### config.mk
export PLATFORM = asap7
export DESIGN_NAME = vc_allocator_flat
export DESIGN_NICKNAME = d
export VERILOG_FILES = /design/src/rtl/vc_allocator_if.sv /design/src/rtl/vc_allocator.sv /design/src/flat_wrapper.sv
export SDC_FILE = /design/constraint.sdc
export NUM_CORES = 1
export LEC_CHECK = 0
export ABC_AREA = 1
export BUFFER_PORTS_ARGS = -buffer_cell BUFx4_ASAP7_75t_R
export CORE_MARGIN = 0.75
export CORE_UTILIZATION = 26
export CORNER = TC
export CTS_CLUSTER_SIZE = 30
export DETAILED_ROUTE_END_ITERATION = 8
export PLACE_DENSITY = 0.4
export SYNTH_ARGS = -nofsm -noshare
export SYNTH_HDL_FRONTEND = slang
export SYNTH_SLANG_ARGS = --single-unit
### constraint.sdc
# times in ps, capacitances in fF
create_clock -name clk -period 893 [get_ports clk]
set_input_delay 44.65 -clock clk [delete_from_list [all_inputs] [get_ports clk]]
set_output_delay 44.65 -clock clk [all_outputs]
set_load 2 [all_outputs]
### src/rtl/vc_allocator_if.sv
// Request/grant/release bundle between the input VCs of one output port and its VC allocator.
interface vc_allocator_if #(
  parameter int NUM_REQ = 5,
  parameter int NUM_VC  = 2,
  parameter int VC_W    = (NUM_VC > 1) ? $clog2(NUM_VC) : 1
);
  logic [NUM_REQ-1:0] req_i;
  logic [NUM_VC-1:0]  release_i;
  logic [NUM_REQ-1:0] grant_o;
  logic [VC_W-1:0]    grant_vc_o;
  logic [NUM_VC-1:0]  vc_busy_o;
  logic               err_o;

  modport master (
    output req_i, release_i,
    input  grant_o, grant_vc_o, vc_busy_o, err_o
  );

  modport slave (
    input  req_i, release_i,
    output grant_o, grant_vc_o, vc_busy_o, err_o
  );
endinterface

### src/rtl/vc_allocator.sv
// Round-robin VC allocator: grants at most one requester per cycle the lowest FREE downstream VC.
module vc_allocator #(
  parameter int NUM_REQ = 5,
  parameter int NUM_VC  = 2,
  parameter int VC_W    = (NUM_VC > 1) ? $clog2(NUM_VC) : 1
) (
  input  logic           clk,
  input  logic           rst,
  vc_allocator_if.slave  bus
);
  localparam int PTR_W = (NUM_REQ > 1) ? $clog2(NUM_REQ) : 1;
  localparam logic [0:0] FREE = 1'b0;
  localparam logic [0:0] BUSY = 1'b1;

  logic [NUM_VC-1:0]  r_vc_st;
  logic [PTR_W-1:0]   r_rr_ptr;
  logic [NUM_REQ-1:0] r_grant;
  logic [VC_W-1:0]    r_grant_vc;
  logic               r_err;

  logic [NUM_REQ-1:0] w_elig;
  logic [NUM_REQ-1:0] w_win_oh;
  logic [NUM_VC-1:0]  w_rel;
  logic [NUM_VC-1:0]  w_free;
  logic               w_win_vld;
  logic [PTR_W-1:0]   w_win;
  logic               w_vc_vld;
  logic [VC_W-1:0]    w_vc;
  logic               w_gnt;

  // The requester shown on grant_o this cycle sits out so it cannot win twice in a row.
  assign w_elig   = bus.req_i & ~r_grant;
  assign w_rel    = bus.release_i;
  assign w_gnt    = w_win_vld & w_vc_vld;
  assign w_win_oh = NUM_REQ'(1) << w_win;

  always_comb begin
    for (int v = 0; v < NUM_VC; v++) w_free[v] = (r_vc_st[v] == FREE);
  end

  always_comb begin : rr_pick
    int idx;
    idx       = 0;
    w_win_vld = 1'b0;
    w_win     = '0;
    for (int k = 0; k < NUM_REQ; k++) begin
      idx = int'(r_rr_ptr) + k;
      if (idx >= NUM_REQ) idx = idx - NUM_REQ;
      if (!w_win_vld && w_elig[idx]) begin
        w_win_vld = 1'b1;
        w_win     = PTR_W'(idx);
      end
    end
  end

  always_comb begin : vc_pick
    w_vc_vld = 1'b0;
    w_vc     = '0;
    for (int v = NUM_VC - 1; v >= 0; v--) begin
      if (w_free[v]) begin
        w_vc_vld = 1'b1;
        w_vc     = VC_W'(v);
      end
    end
  end

  always_ff @(posedge clk) begin
    if (rst) begin
      r_vc_st    <= '0;
      r_rr_ptr   <= '0;
      r_grant    <= '0;
      r_grant_vc <= '0;
      r_err      <= 1'b0;
    end else begin
      // Releasing a FREE VC (even one being allocated now) is a protocol error with no effect.
      r_err <= |(w_rel & w_free);
      for (int v = 0; v < NUM_VC; v++) begin
        if (w_rel[v] && r_vc_st[v] == BUSY) r_vc_st[v] <= FREE;
      end
      if (w_gnt) begin
        r_vc_st[w_vc] <= BUSY;
        r_rr_ptr      <= (w_win == PTR_W'(NUM_REQ - 1)) ? '0 : w_win + PTR_W'(1);
        r_grant       <= w_win_oh;
        r_grant_vc    <= w_vc;
      end else begin
        r_grant    <= '0;
        r_grant_vc <= '0;
      end
    end
  end

  assign bus.grant_o    = r_grant;
  assign bus.grant_vc_o = r_grant_vc;
  assign bus.vc_busy_o  = r_vc_st;
  assign bus.err_o      = r_err;
endmodule

### src/flat_wrapper.sv
// flat-port wrapper written by rule: the top's interface ports become plain ports
module vc_allocator_flat 
#(
  parameter int NUM_REQ = 5,
  parameter int NUM_VC  = 2,
  parameter int VC_W    = (NUM_VC > 1) ? $clog2(NUM_VC) : 1
)
  (clk, rst, bus_req_i, bus_release_i, bus_grant_o, bus_grant_vc_o, bus_vc_busy_o, bus_err_o);
  vc_allocator_if #(.NUM_REQ(NUM_REQ), .NUM_VC(NUM_VC), .VC_W(VC_W)) bus_i ();
  input  logic clk;
  input  logic rst;
  input wire logic [$bits(bus_i.req_i)-1:0] bus_req_i;
  input wire logic [$bits(bus_i.release_i)-1:0] bus_release_i;
  output wire logic [$bits(bus_i.grant_o)-1:0] bus_grant_o;
  output wire logic [$bits(bus_i.grant_vc_o)-1:0] bus_grant_vc_o;
  output wire logic [$bits(bus_i.vc_busy_o)-1:0] bus_vc_busy_o;
  output wire logic [$bits(bus_i.err_o)-1:0] bus_err_o;
  assign bus_i.req_i = bus_req_i;
  assign bus_i.release_i = bus_release_i;
  assign bus_grant_o = bus_i.grant_o;
  assign bus_grant_vc_o = bus_i.grant_vc_o;
  assign bus_vc_busy_o = bus_i.vc_busy_o;
  assign bus_err_o = bus_i.err_o;
  vc_allocator #(.NUM_REQ(NUM_REQ), .NUM_VC(NUM_VC), .VC_W(VC_W)) u_core (.clk(clk), .rst(rst), .bus(bus_i));
endmodule
# Word-level counts from Yosys, hierarchy flattened
# Index checks and enable logic that the tools add are counted.
[classes]
add_sub_neg = 10
shifts = 1
magnitude_cmp = 12
div = 0
mul = 0
muxes = 41
bitwise = 8
reduce_logical = 13
eq_ne = 1
[op_table]
columns = ["op", "count"]
rows = [
  ["less-than comparator 32 x 5 -> 1 bit (second input constant)", 5],
  ["two-way mux 32 bit", 5],
  [">= comparator 32 x 4 -> 1 bit (second input constant)", 4],
  ["subtractor 32 x 4 -> 32 bit (second input constant)", 4],
  ["two-way mux 1 bit", 23],
  ["two-way mux 3 bit", 6],
  ["binary-select mux 1 bit (select 3 bit)", 5],
  ["adder 3 x 2 -> 4 bit (second input constant)", 2],
  ["logical AND 1 bit", 7],
  ["AND 5 bit", 1],
  ["NOT 5 bit", 1],
  ["left shift 1 x 3 -> 5 bit (first input constant)", 1],
  ["adder 3 x 1 -> 4 bit (second input constant)", 1],
  ["adder 3 x 3 -> 4 bit (second input constant)", 1],
  ["zero test 1 bit", 4],
  ["OR reduction 2 bit", 2],
  ["subtractor 3 x 3 -> 4 bit (second input constant)", 1],
  ["adder 3 x 1 -> 3 bit (second input constant)", 1],
  ["== test 3 bit (second input constant)", 1],
  [">= comparator 3 bit (second input constant)", 1],
  ["NOT 1 bit", 3],
  ["AND 2 bit", 1],
  ["less-than comparator 1 x 2 -> 1 bit (second input constant)", 1],
  ["two-way mux 2 bit", 1],
  ["4 further kinds", 4],
]
[word_totals]
mem_count = 0
wordCells = 91
latch_bits = 0
mem_bits_rw = 0
rom_bits = 0
in_bits = 9
out_inout_bits = 9
ff_bits = 12

# Depth between registers and ports, before layout
# Gate-level depths: netlist of run 1.
[depth]
word_depth = 21
ltp_mapped = 17
mapped_depth_nobuf = 16

# Worst setup path after synthesis of run 1
# OpenSTA, ideal clock, no wires.
[synth_timing]
kind = "reg2reg"
startpoint = "register u_core.r_rr_ptr[2]"
endpoint = "register u_core.r_rr_ptr[1]"
setup_time_ps = 20.6
stages_incl_launch_ff = 15
slack_ps = 518.6
arrival_time_ps = 353.8
synth_period_minus_slack_ps = 374.4
t_required_ps = 872.4
cell_sequence = "DFFHQNx1 -> BUFx6f -> XOR2x2 -> NAND3x1 -> AOI21x1 -> OAI21x1 -> AOI21x1 -> NAND2x1 -> NOR2x1 -> NAND3x1 -> NAND2x2 -> INVx1 -> NAND2x1 -> NAND2x1 -> AOI21x1"
[synth_between]
elab_chain_cells = 20
word_cells_on_any_way = 56
cone_classes = "add/sub: 10; order compare: 5; eq/ne: 1; mux: 31; bitwise: 1; reduce/logical: 8"
[synth_lines]
columns = ["item", "line", "source"]
rows = [
  ["start: declaration", "vc_allocator.sv:16", "logic [PTR_W-1:0] r_rr_ptr;"],
  ["start signal: assignment", "vc_allocator.sv:82", "r_rr_ptr <= (w_win == PTR_W'(NUM_REQ - 1)) ? '0 : w_win + PTR_W'(1);"],
  ["parallel branches: the longest is 20 deep, another holds subtractor 32 x 4 -> 32 bit", "--", ""],
]
# Several ways; the timed one is not identified. The select of a mux whose other input is x is not followed.
# A chain may end at the register's enable or synchronous reset.

# Worst setup path after layout of run 1
# Same ends and word-level chain as after synthesis.

==> key figures, run 1 <==
Logic synthesis
  • Synth Net Count: 196
  • Simple logic cell fraction of the synthesized area: 0.4119
  • Top FF cell, synth: DFFHQNx1
  • Warnings from Yosys: 1
  • Largest family of logic cells by synthesized area: simple AND/OR/NAND/NOR gates
  • Xor-xnor portion of the synthesized cell area: 0.02423
  • Synth top area cells: DFFHQNx1 18%, NOR2x1 12%, AOI21x1 11%, OAI21x1 11%, NAND2x1 8.8%
  • Synth Register Bits: 12
  • Post-Synthesis Cells: 187
  • Sequential share of the synthesized area: 0.1762
  • Share of the synthesized area in the top cell type: 0.1762
  • Syn avg cell area: 0.1062 um^2
  • Post-synth ARST share: 0
  • Synth cell types: 25
  • Post-synthesis adder-cell area fraction: 0
  • Compound-gate portion of the synthesized area: 0.2768
  • Cell accounting for the most synthesized area: DFFHQNx1
  • Syn Std Cell Area: 19.86 um^2

STA
  • RSZ-0062 raised after global routing: false
  • Worst slew margin: 0.6522
  • Period utilization: 0.4940
  • Worst-Margin Slew: 111.3 ps
  • Hold Vio Cnt, Final: 0
  • Clock Skews: 2.948 ps
  • Min cycle time layout: 441.1 ps
  • Final Max Tran Viols: 0
  • Final WS setup: 451.9 ps
  • Setup TNS: 0 ps
  • Max Clock Freq: 2.267 GHz
  • Worst hold slack: 21.99 ps
  • Final setup violation count: 0

Floorplan
  • CORE AREA: 75.12 um^2
  • I/O pins: 18
  • Die height: 10.24 um
  • Width of the die: 10.24 um
  • Row Count: 32
  • Die ar.: 104.8 um^2
  • Starting Density: 0.2644

Run status
  • Status: finished, final reports clean

Critical path
  • Crit path capture type: flop
  • Worst EP required: 923 ps
  • Crit path launch type: flop
  • CP arrival: 472 ps
  • Critical path class: flop to flop
  • Worst Path Max Fanout: 9

Routing
  • DRT Wirelength: 406 um
  • Routed WL per cell: 1.515 um
  • Initial DRC count: 18
  • # DRC: 0
  • M4 routed WL: 17 um
  • DR WL M3: 217 um
  • Antenna Violating Nets Remaining: 0
  • Vias per cell: 5.381
  • M2 wire length: 163 um
  • Vias: 1442
  • First drt pass iteration count: 3

Placed design
  • Routability congestion estimate: 0.5791
  • Worst slack, placed: 449.5 ps
  • Dpl hpwl: 354.5 um
  • Port-buffer cells: 17

Layout
  • Commonest non-fill, non-tap cell in the layout: INVx1
  • Area added between synthesis and finish: 17.33%
  • Nets: 215
  • Most frequent cells in the layout: 36 x INVx1, 28 x NOR2x1, 20 x NAND2x1, 18 x AOI21x1, 18 x OAI21x1
  • Antenna Diode Count: 0
  • Layout cell share with drive strength beyond 1: 0.2255

CTS
  • CTS tree: built
  • CTS Root Cell: BUFx2
  • CTS clk-pin slew, worst paths: 21 ps
  • Max Root-Sink Buffers: 2
  • CTS Buf Count: 3
  • Worst-skew pair later-pin latency: 41 ps
  • Setup bufs post-CTS: 0
  • # resized after CTS: 0
  • Sink Count: 12
  • CTS HTree Levels: 1
  • Hold-fix buffers, CTS: 0

Pwr
  • PD cells: 8233 nW/um^2
  • Leak: 17.43 nW
  • Peak supply drop: 1075 uV

Global routing
  • Total GRT Usage: 0.05079
  • Largest net degree at the start of global routing: 10
  • GR Overflow Total: 0
  • First-pass GRT wire length: 658 um
  • Vias in the first global route: 1427

Worst hold path
  • Hold crit path type: input port to flop

Run
  • Max Cap Violations: 0
-- cells in the mapped netlist (all sizes together) (2+ instances only) --
cell and n:
NAND3 9, OA21 3, OAI21 18, OR3 4, AND2 9, BUF 3, XOR2 2, AO22 2
AOI21 18, AND3 3, DFFHQN 12, NOR2 31, INV 40, NAND2 23, AO21 5
-- per-layer routing --
metal,vias to the layer above,track usage,share of wire
M1,623,-,-
M2,762,0.1110,0.40
M3,43,0.1123,0.53
M4,14,0.01163,0.042
M5,0,0.007519,0.020
M6,0,0,0
M7,-,0,0
-- kinds of logic (layout without fill, tap and decap cells) --
| logic type | after synthesis | in the layout |
|---|---|---|
| XOR/XNOR | 3 | 3 |
| AO/OA/AOI/OAI | 48 | 48 |
| AND/OR/NAND/NOR | 81 | 81 |
| flip-flops | 12 | 12 |
| buffers and inverters | 43 | 60 |
-- state kept, by name, summed over array words and instances (netlist names) --
register	flops
u_core.bus.err_o	1
u_core.bus.grant_o	5
u_core.bus.grant_vc_o	1
u_core.bus.vc_busy_o	2
u_core.r_rr_ptr	3
-- path summary, 6_finish.rpt --
kind / start / to / slack, ps / cells past startpoint
hold reg to reg: u_core.bus.vc_busy_o[1]$_SDFF_PP0_ / u_core.bus.grant_vc_o$_SDFF_PP0_ / 79 / 1
setup reg to reg: u_core.r_rr_ptr[2]$_SDFFE_PP0P_ / u_core.r_rr_ptr[1]$_SDFFE_PP0P_ / 452 / 14
setup / recovery: u_core.r_rr_ptr[2]$_SDFFE_PP0P_ / u_core.r_rr_ptr[1]$_SDFFE_PP0P_ / 452 / 14
hold / removal: rst / u_core.r_rr_ptr[1]$_SDFFE_PP0P_ / 22 / 2
-- critical path, stage by stage, from the launching register on --
cell      delay, ps
DFFHQNx1        100
INVx3            30
OAI21x1          46
NAND2x1          25
NOR3x1           19
NOR2x1           18
AOI21x1          36
NAND2x1          21
NOR2x1           27
NAND3x1          19
NAND2x2          27
INVx2            15
NAND2x1          19
NAND2x1          13
AOI21x1          13
-- per-stage QoR --
| stage | instance area (um^2) | power (mW) | cells | util |
|---|---|---|---|---|
| 2_1_floorplan | 19.86 | 0.1662 | 187 | - |
| 3_5_place_dp | 23.08 | 0.1846 | 265 | 0.3073 |
| 3_3_place_gp | 23.08 | 0.1870 | 265 | 0.3073 |
| 6_report | 23.30 | 0.1918 | 268 | 0.3102 |
| 4_1_cts | 23.30 | 0.1933 | 268 | 0.3102 |
| 5_1_grt | 23.30 | 0.2012 | 268 | 0.3102 |
-- where the power goes --
group,total [mW],internal [mW],switching (mW)
Clock,0.00857,0.00348,0.00509
Combinational,0.151,0.0519,0.0990
Sequential,0.0324,0.0254,0.00703
-- cell type report --
cell class	count	area [um^2]
Timing Repair Buffer	17	1.735
Fill cell	396	51.82
Clock buffer	3	0.2187
Tap cell	64	1.866
Inverter	40	1.823
Sequential cell	12	3.499
Multi-Input combinational cell	132	14.16
Power figures use the tool's default switching activity.
==> run 2: changes to the inputs <==
PLACE_DENSITY = 0.41   (was 0.4)
clock period = 380 ps   (was 893 ps; I/O delays follow)
==> run 2 against run 1 <==
Effect of this change:
- critical path depth stayed put
- critical endpoint is now u_core.bus.grant_o[1]$_SDFF_PP0_
- count of clock-buffer cells in the layout is 1 higher
- die area stayed put
- highest routed layer unchanged
- largest power group unchanged
==> key figures, run 2 (synthesized netlist as in run 1, its figures left out) <==
Placed design
  • Routability congestion estimate: 0.5732 (-1.0%)
  • Dpl cells: 288 (+8.7%)
  • Placed Area: 25.21 um^2 (+9.2%)
  • Port-buffer cells: 17 (unchanged)
  • Worst slack, placed: -0.5308 ps (-450.1 ps)
  • Dpl hpwl: 370.2 um (+4.4%)

Critical path
  • Crit path largest cell delay: 75 ps (-25 ps)
  • CP startpoint: u_core.r_rr_ptr[1]$_SDFFE_PP0P_
  • Critical path class: flop to flop
  • CP Cell Sequence: BUFx3 -> OAI21x1 -> BUFx3 -> NAND2x1 -> OR3x1 -> OAI21x1 -> NAND3x1 -> NOR2x1 -> NOR2x1 -> NAND2x2 -> INVx2 -> BUFx3 -> NAND2x1 -> NOR2x1
  • R2R cell count: 14 (unchanged)
  • WP depth: 14 (unchanged)
  • Crit path launch type: flop
  • CP max stage cell: DFFHQNx1
  • Worst EP required: 409 ps (-514 ps)
  • WP buf/inv: 4 (+2)
  • CP delay by family, top: simple AND/OR/NAND/NOR gates
  • CP arrival: 399 ps (-72 ps)
  • Crit path capture type: flop
  • Worst Path Max Fanout: 5 (-4)
  • Worst R2R Start: u_core.r_rr_ptr[1]$_SDFFE_PP0P_

STA
  • Max Clock Freq: 2.701 GHz (+19%)
  • RSZ-0062 raised after global routing: true
  • Period utilization: 0.9743 (+0.4804)
  • Setup TNS: 0 ps (unchanged)
  • Min cycle time layout: 370.3 ps (-70.86 ps)
  • Worst-Margin Slew: 56.78 ps (-54.51 ps)
  • Final Max Tran Viols: 0 (unchanged)
  • Worst hold slack: 8.371 ps (-13.62 ps)
  • Hold Vio Cnt, Final: 0 (unchanged)
  • Worst slew margin: 0.8226 (+0.1704)
  • Final WS setup: 9.748 ps (-442.1 ps)
  • Clock Skews: 2.663 ps (-0.2852 ps)
  • Final setup violation count: 0 (unchanged)

Global routing
  • First-pass GRT wire length: 682 um (+3.6%)
  • Total GRT Usage: 0.05213 (+0.001340)
  • Largest net degree at the start of global routing: 10 (unchanged)
  • Vias in the first global route: 1485 (+4.1%)
  • GR Overflow Total: 0 (unchanged)

CTS
  • CTS clk-pin slew, worst paths: 23 ps (+2 ps)
  • CTS Root Cell: BUFx2
  • Max Root-Sink Buffers: 2 (unchanged)
  • Sink Count: 12 (unchanged)
  • Worst-skew pair later-pin latency: 41 ps (about the same)
  • CTS tree: built
  • CTS HTree Levels: 1 (unchanged)
  • CTS Buf Count: 3 (unchanged)

Routing
  • # DRC: 0 (unchanged)
  • Vias per cell: 5.309 (-1.3%)
  • First drt pass iteration count: 4 (+1)
  • Routed WL per cell: 1.421 um (-6.2%)
  • Vias: 1614 (+12%)
  • DRT Wirelength: 432 um (+6.4%)
  • Initial DRC count: 34 (+16)
  • Antenna Violating Nets Remaining: 0 (unchanged)

Worst hold path
  • Hold path cells: 3 (+1)
  • HP Start: bus_release_i[1]
  • Hold crit path type: input port to flop

Floorplan
  • Width of the die: 10.24 um (unchanged)
  • I/O pins: 18 (unchanged)
  • Starting Density: 0.2644 (unchanged)
  • Die ar.: 104.8 um^2 (unchanged)
  • Die height: 10.24 um (unchanged)
  • Row Count: 32 (unchanged)
  • CORE AREA: 75.12 um^2 (unchanged)

Pwr
  • PD cells: 20720 nW/um^2 (+150%)
  • Sw power: 282.5 uW (+150%)
  • Sequential Power Share: 0.123 (-0.046)
  • Peak supply drop: 3039 uV (+180%)
  • Logic gate share of total power: 0.831 (+0.045)
  • Clock power frac: 0.046 (about the same)
  • P_int: 270.6 uW (+240%)
  • Pwr Total: 553.1 uW (+190%)
  • Leak: 22.57 nW (+29%)
  • Switching share of power: 0.5108 (-0.06849)

Layout
  • Fillers: 433 (+9.3%)
  • Area added between synthesis and finish: 34.43%
  • Max reg flops: 5 (unchanged)
  • Final design utilization: 0.3554 (+0.04523)
  • Nets: 250 (+16%)
  • Layout cell share with drive strength beyond 1: 0.3500 (+0.1245)
  • Layout Cells excl Fill: 304 (+13%)
  • Commonest non-fill, non-tap cell in the layout: INVx1
  • Most frequent cells in the layout: 35 x INVx1, 31 x BUFx3, 28 x NOR2x1, 19 x NAND2x1
  • Antenna Diode Count: 0 (unchanged)
  • Final instance area: 26.70 um^2 (+15%)

Run
  • Max Cap Violations: 0 (unchanged)

Run status
  • Status: finished, final reports clean
## run 2: cell count changes in the layout (fill, tap and decap cells not counted), sizes merged
cell  change
BUF      +36
## run 2: final cells by class
type                            instances  area [um^2]  share of cell area
Sequential cell                        12        3.499              0.1311
Timing Repair Buffer                   52        4.884              0.1830
Inverter                               40        1.837             0.06881
Tap cell                               64        1.866             0.06991
Multi-Input combinational cell        132        14.27              0.5347
Clock buffer                            4       0.3353             0.01256
## run 2: final timing paths
path / slack (ps) / end
setup / recovery: 10 / u_core.bus.grant_o[1]$_SDFF_PP0_
hold / removal: 8 / u_core.bus.vc_busy_o[1]$_SDFF_PP0_
setup reg to reg: 10 / u_core.bus.grant_o[1]$_SDFF_PP0_
hold reg to reg: 80 / u_core.bus.grant_vc_o$_SDFF_PP0_
## run 2: routing by layer
metal	global-route usage	wire length, um	up-vias
M6	0	0	0
M5	0.006266	9	0
M3	0.1089	213	49
M4	0.007618	14	13
M2	0.1264	195	858
M1	-	-	694
M7	0	0	-
## run 2: worst min-delay path: cells and delay by family
| family | cells | cell delay, ps |
|---|---|---|
| buffers and inverters | 1 | 20 |
| AO/OA/AOI/OAI | 1 | 18 |
| AND/OR/NAND/NOR | 1 | 8 |
## run 2: power by group through the flow
stage	combinational [mW]	sequential, mW	clock [mW]
5_1_grt	0.484	0.0690	0.0280
3_5_place_dp	0.431	0.0700	0
4_1_cts	0.433	0.0683	0.0261
6_report	0.459	0.0683	0.0255
3_3_place_gp	0.435	0.0700	0
2_1_floorplan	0.323	0.0673	0
## run 2: repair_timing
| item | CTS | global route |
|---|---|---|
| gates resized for setup | 0 | 3 |
| setup buffers | 0 | 10 |
| hold buffers | 1 | 0 |
| endpoints found under the setup margin | 0 | 7 |
| endpoints found under the hold margin | 2 | 0 |
==> run 3: changes to the inputs <==
CTS_BUF_LIST = BUFx4_ASAP7_75t_R BUFx8_ASAP7_75t_R BUFx16f_ASAP7_75t_R   (was unset)
RECOVER_POWER = 50   (was unset)
==> run 3 against run 2 <==
Effect of this change:
- first-iteration DRC count decreased by 8.8%
- total power increased by 2.1%
- core utilization increased by 0.19 points
- count of clock-buffer cells in the layout unchanged
- global-route usage about the same
==> key figures, run 3 (synthesized netlist as in run 1, its figures left out) <==
Floorplan
  • Die ar.: 104.8 um^2 (unchanged)
  • CORE AREA: 75.12 um^2 (unchanged)
  • Width of the die: 10.24 um (unchanged)
  • Die height: 10.24 um (unchanged)
  • Row Count: 32 (unchanged)
  • I/O pins: 18 (unchanged)
  • Starting Density: 0.2644 (unchanged)

Critical path
  • Crit path capture type: flop
  • End of the worst register-to-register path: u_core.r_rr_ptr[1]$_SDFFE_PP0P_
  • Crit path largest cell delay: 73 ps (-2 ps)
  • Crit path launch type: flop
  • CP startpoint: u_core.r_rr_ptr[1]$_SDFFE_PP0P_
  • R2R setup slack: 12 ps (+2 ps)
  • WP depth: 15 (+1)
  • R2R cell count: 15 (+1)
  • CP delay by family, top: simple AND/OR/NAND/NOR gates
  • Setup crit end: u_core.r_rr_ptr[1]$_SDFFE_PP0P_
  • Worst EP required: 418 ps (+8 ps)
  • Worst R2R Start: u_core.r_rr_ptr[1]$_SDFFE_PP0P_
  • CP Cell Sequence: BUFx3 -> OAI21x1 -> AO21x1 -> OAI21x1 -> NOR2x1 -> AOI21x1 -> BUFx3 -> NAND3x1 -> NAND2x1 -> NOR2x1 -> NAND2x2 -> INVx2 -> NAND2x2 -> NAND2x1 -> AOI21x1
  • Worst Path Max Fanout: 5 (unchanged)
  • CP max stage cell: DFFHQNx1
  • WP buf/inv: 3 (-1)
  • CP arrival: 406 ps (+7 ps)
  • Critical path class: flop to flop

CTS
  • CTS HTree Levels: 1 (unchanged)
  • CTS Buf Count: 3 (unchanged)
  • CTS tree: built
  • Worst-skew pair later-pin latency: 48 ps (+7 ps)
  • Max Root-Sink Buffers: 2 (unchanged)
  • CTS Root Cell: BUFx4
  • CTS clk-pin slew, worst paths: 17 ps (-6 ps)
  • Sink Count: 12 (unchanged)

STA
  • Worst-Margin Slew: 56.13 ps (-0.6480 ps)
  • Hold Vio Cnt, Final: 0 (unchanged)
  • Worst slew margin: 0.8246 (+0.002025)
  • Period utilization: 0.9695 (-0.004872)
  • Final WS setup: 11.60 ps (+1.851 ps)
  • Max Clock Freq: 2.714 GHz (+0.50%)
  • Setup TNS: 0 ps (unchanged)
  • RSZ-0062 raised after global routing: true
  • Final Max Tran Viols: 0 (unchanged)
  • Final setup violation count: 0 (unchanged)
  • Min cycle time layout: 368.4 ps (-1.851 ps)
  • Worst hold slack: 3.016 ps (-5.356 ps)
  • Clock Skews: 1.928 ps (-0.7341 ps)

Routing
  • First drt pass iteration count: 2 (-2)
  • Initial DRC count: 31 (-8.8%)
  • Routed WL per cell: 1.438 um (+1.2%)
  • # DRC: 0 (unchanged)
  • Vias: 1641 (+1.7%)
  • Vias per cell: 5.398 (+1.7%)
  • Antenna Violating Nets Remaining: 0 (unchanged)
  • DRT Wirelength: 437 um (+1.2%)

Pwr
  • Sw power: 282.5 uW (about the same)
  • Leak: 22.83 nW (+1.2%)
  • Logic gate share of total power: 0.816 (-0.015)
  • P_int: 281.8 uW (+4.2%)
  • Peak supply drop: 3049 uV (+0.34%)
  • Switching share of power: 0.5006 (-0.01017)
  • Sequential Power Share: 0.121 (-0.002)
  • Clock power frac: 0.063 (+0.017)
  • PD cells: 21030 nW/um^2 (+1.5%)

Placed design
  • Routability congestion estimate: 0.5732 (unchanged)
  • Port-buffer cells: 17 (unchanged)
  • Dpl hpwl: 370.2 um (unchanged)
  • Worst slack, placed: -0.5308 ps (unchanged)

Global routing
  • First-pass GRT wire length: 684 um (+0.29%)
  • Total GRT Usage: 0.05220 (+0.00007054)
  • Largest net degree at the start of global routing: 10 (unchanged)
  • GR Overflow Total: 0 (unchanged)
  • Vias in the first global route: 1479 (-0.40%)

Layout
  • Area added between synthesis and finish: 35.17%
  • Max reg flops: 5 (unchanged)
  • Final design utilization: 0.3573 (+0.001941)
  • Nets: 250 (unchanged)
  • Antenna Diode Count: 0 (unchanged)
  • Commonest non-fill, non-tap cell in the layout: INVx1
  • Layout cell share with drive strength beyond 1: 0.3500 (unchanged)
  • Most frequent cells in the layout: 35 x INVx1, 31 x BUFx3, 28 x NOR2x1, 20 x BUFx4, 19 x NAND2x1

Worst hold path
  • Hold crit path type: input port to flop
  • HP Start: bus_release_i[1]

Run status
  • Status: finished, final reports clean

Run
  • Max Cap Violations: 0 (unchanged)
[run 3: area by class of cell]
| type | instances | area [um^2] |
|---|---|---|
| clock buffers | 4 | 0.4811 |
| fillers | 431 | 48.27 |
| inverters | 40 | 1.837 |
| multi-input cells | 132 | 14.27 |
| flip-flops and latches | 12 | 3.499 |
| well taps | 64 | 1.866 |
| repair buffers | 52 | 4.884 |
[run 3: timing repair]
action | 4_1_cts | 5_1_grt
hold endpoints to repair | 2 | 0
hold buffers | 1 | 0
gates resized for setup | 0 | 3
endpoints found under the setup margin | 0 | 7
setup buffers | 0 | 10
[run 3: worst min path at each step]
stage                                         endpoint  slack (ps)  cells after the start
finish              u_core.bus.vc_busy_o[1]$_SDFF_PP0_           3                      3
global route        u_core.bus.vc_busy_o[1]$_SDFF_PP0_           1                      3
detailed placement     u_core.r_rr_ptr[1]$_SDFFE_PP0P_          42                      2
global placement       u_core.r_rr_ptr[1]$_SDFFE_PP0P_          43                      2
floorplan              u_core.r_rr_ptr[1]$_SDFFE_PP0P_          14                      1
CTS                 u_core.bus.vc_busy_o[1]$_SDFF_PP0_           2                      3
[run 3: worst register-to-register path, stage delays in order, from the launching register on]
cell	delay, ps
DFFHQNx1	73
BUFx3	36
OAI21x1	20
AO21x1	28
OAI21x1	16
NOR2x1	17
AOI21x1	25
BUFx3	29
NAND3x1	11
NAND2x1	15
NOR2x1	17
NAND2x2	20
INVx2	14
NAND2x2	15
NAND2x1	11
AOI21x1	13
[run 3: metal layers]
metal  wire [um]  part of all wire  vias up  global-route usage
M5             7             0.016        0            0.005013
M7             0                 0        -                   0
M2           195              0.45      879              0.1268
M3           217              0.50       57              0.1089
M1             -                 -      694                   -
M4            16             0.037       11            0.008821
M6             0                 0        0                   0
[run 3: power groups by stage]
stage               logic (mW)  registers, mW  clock network (mW)
floorplan                0.323         0.0673                   0
global placement         0.435         0.0700                   0
detailed placement       0.431         0.0700                   0
CTS                      0.433         0.0686              0.0361
global route             0.484         0.0693              0.0379
finish                   0.461         0.0685              0.0353
[run 3: stage by stage]
step	total power [mW]	cells	area (um^2)
2_1_floorplan	0.3905	187	19.86
3_3_place_gp	0.5054	288	25.21
3_5_place_dp	0.5012	288	25.21
4_1_cts	0.5379	293	25.76
5_1_grt	0.5915	304	26.84
6_report	0.5644	304	26.84
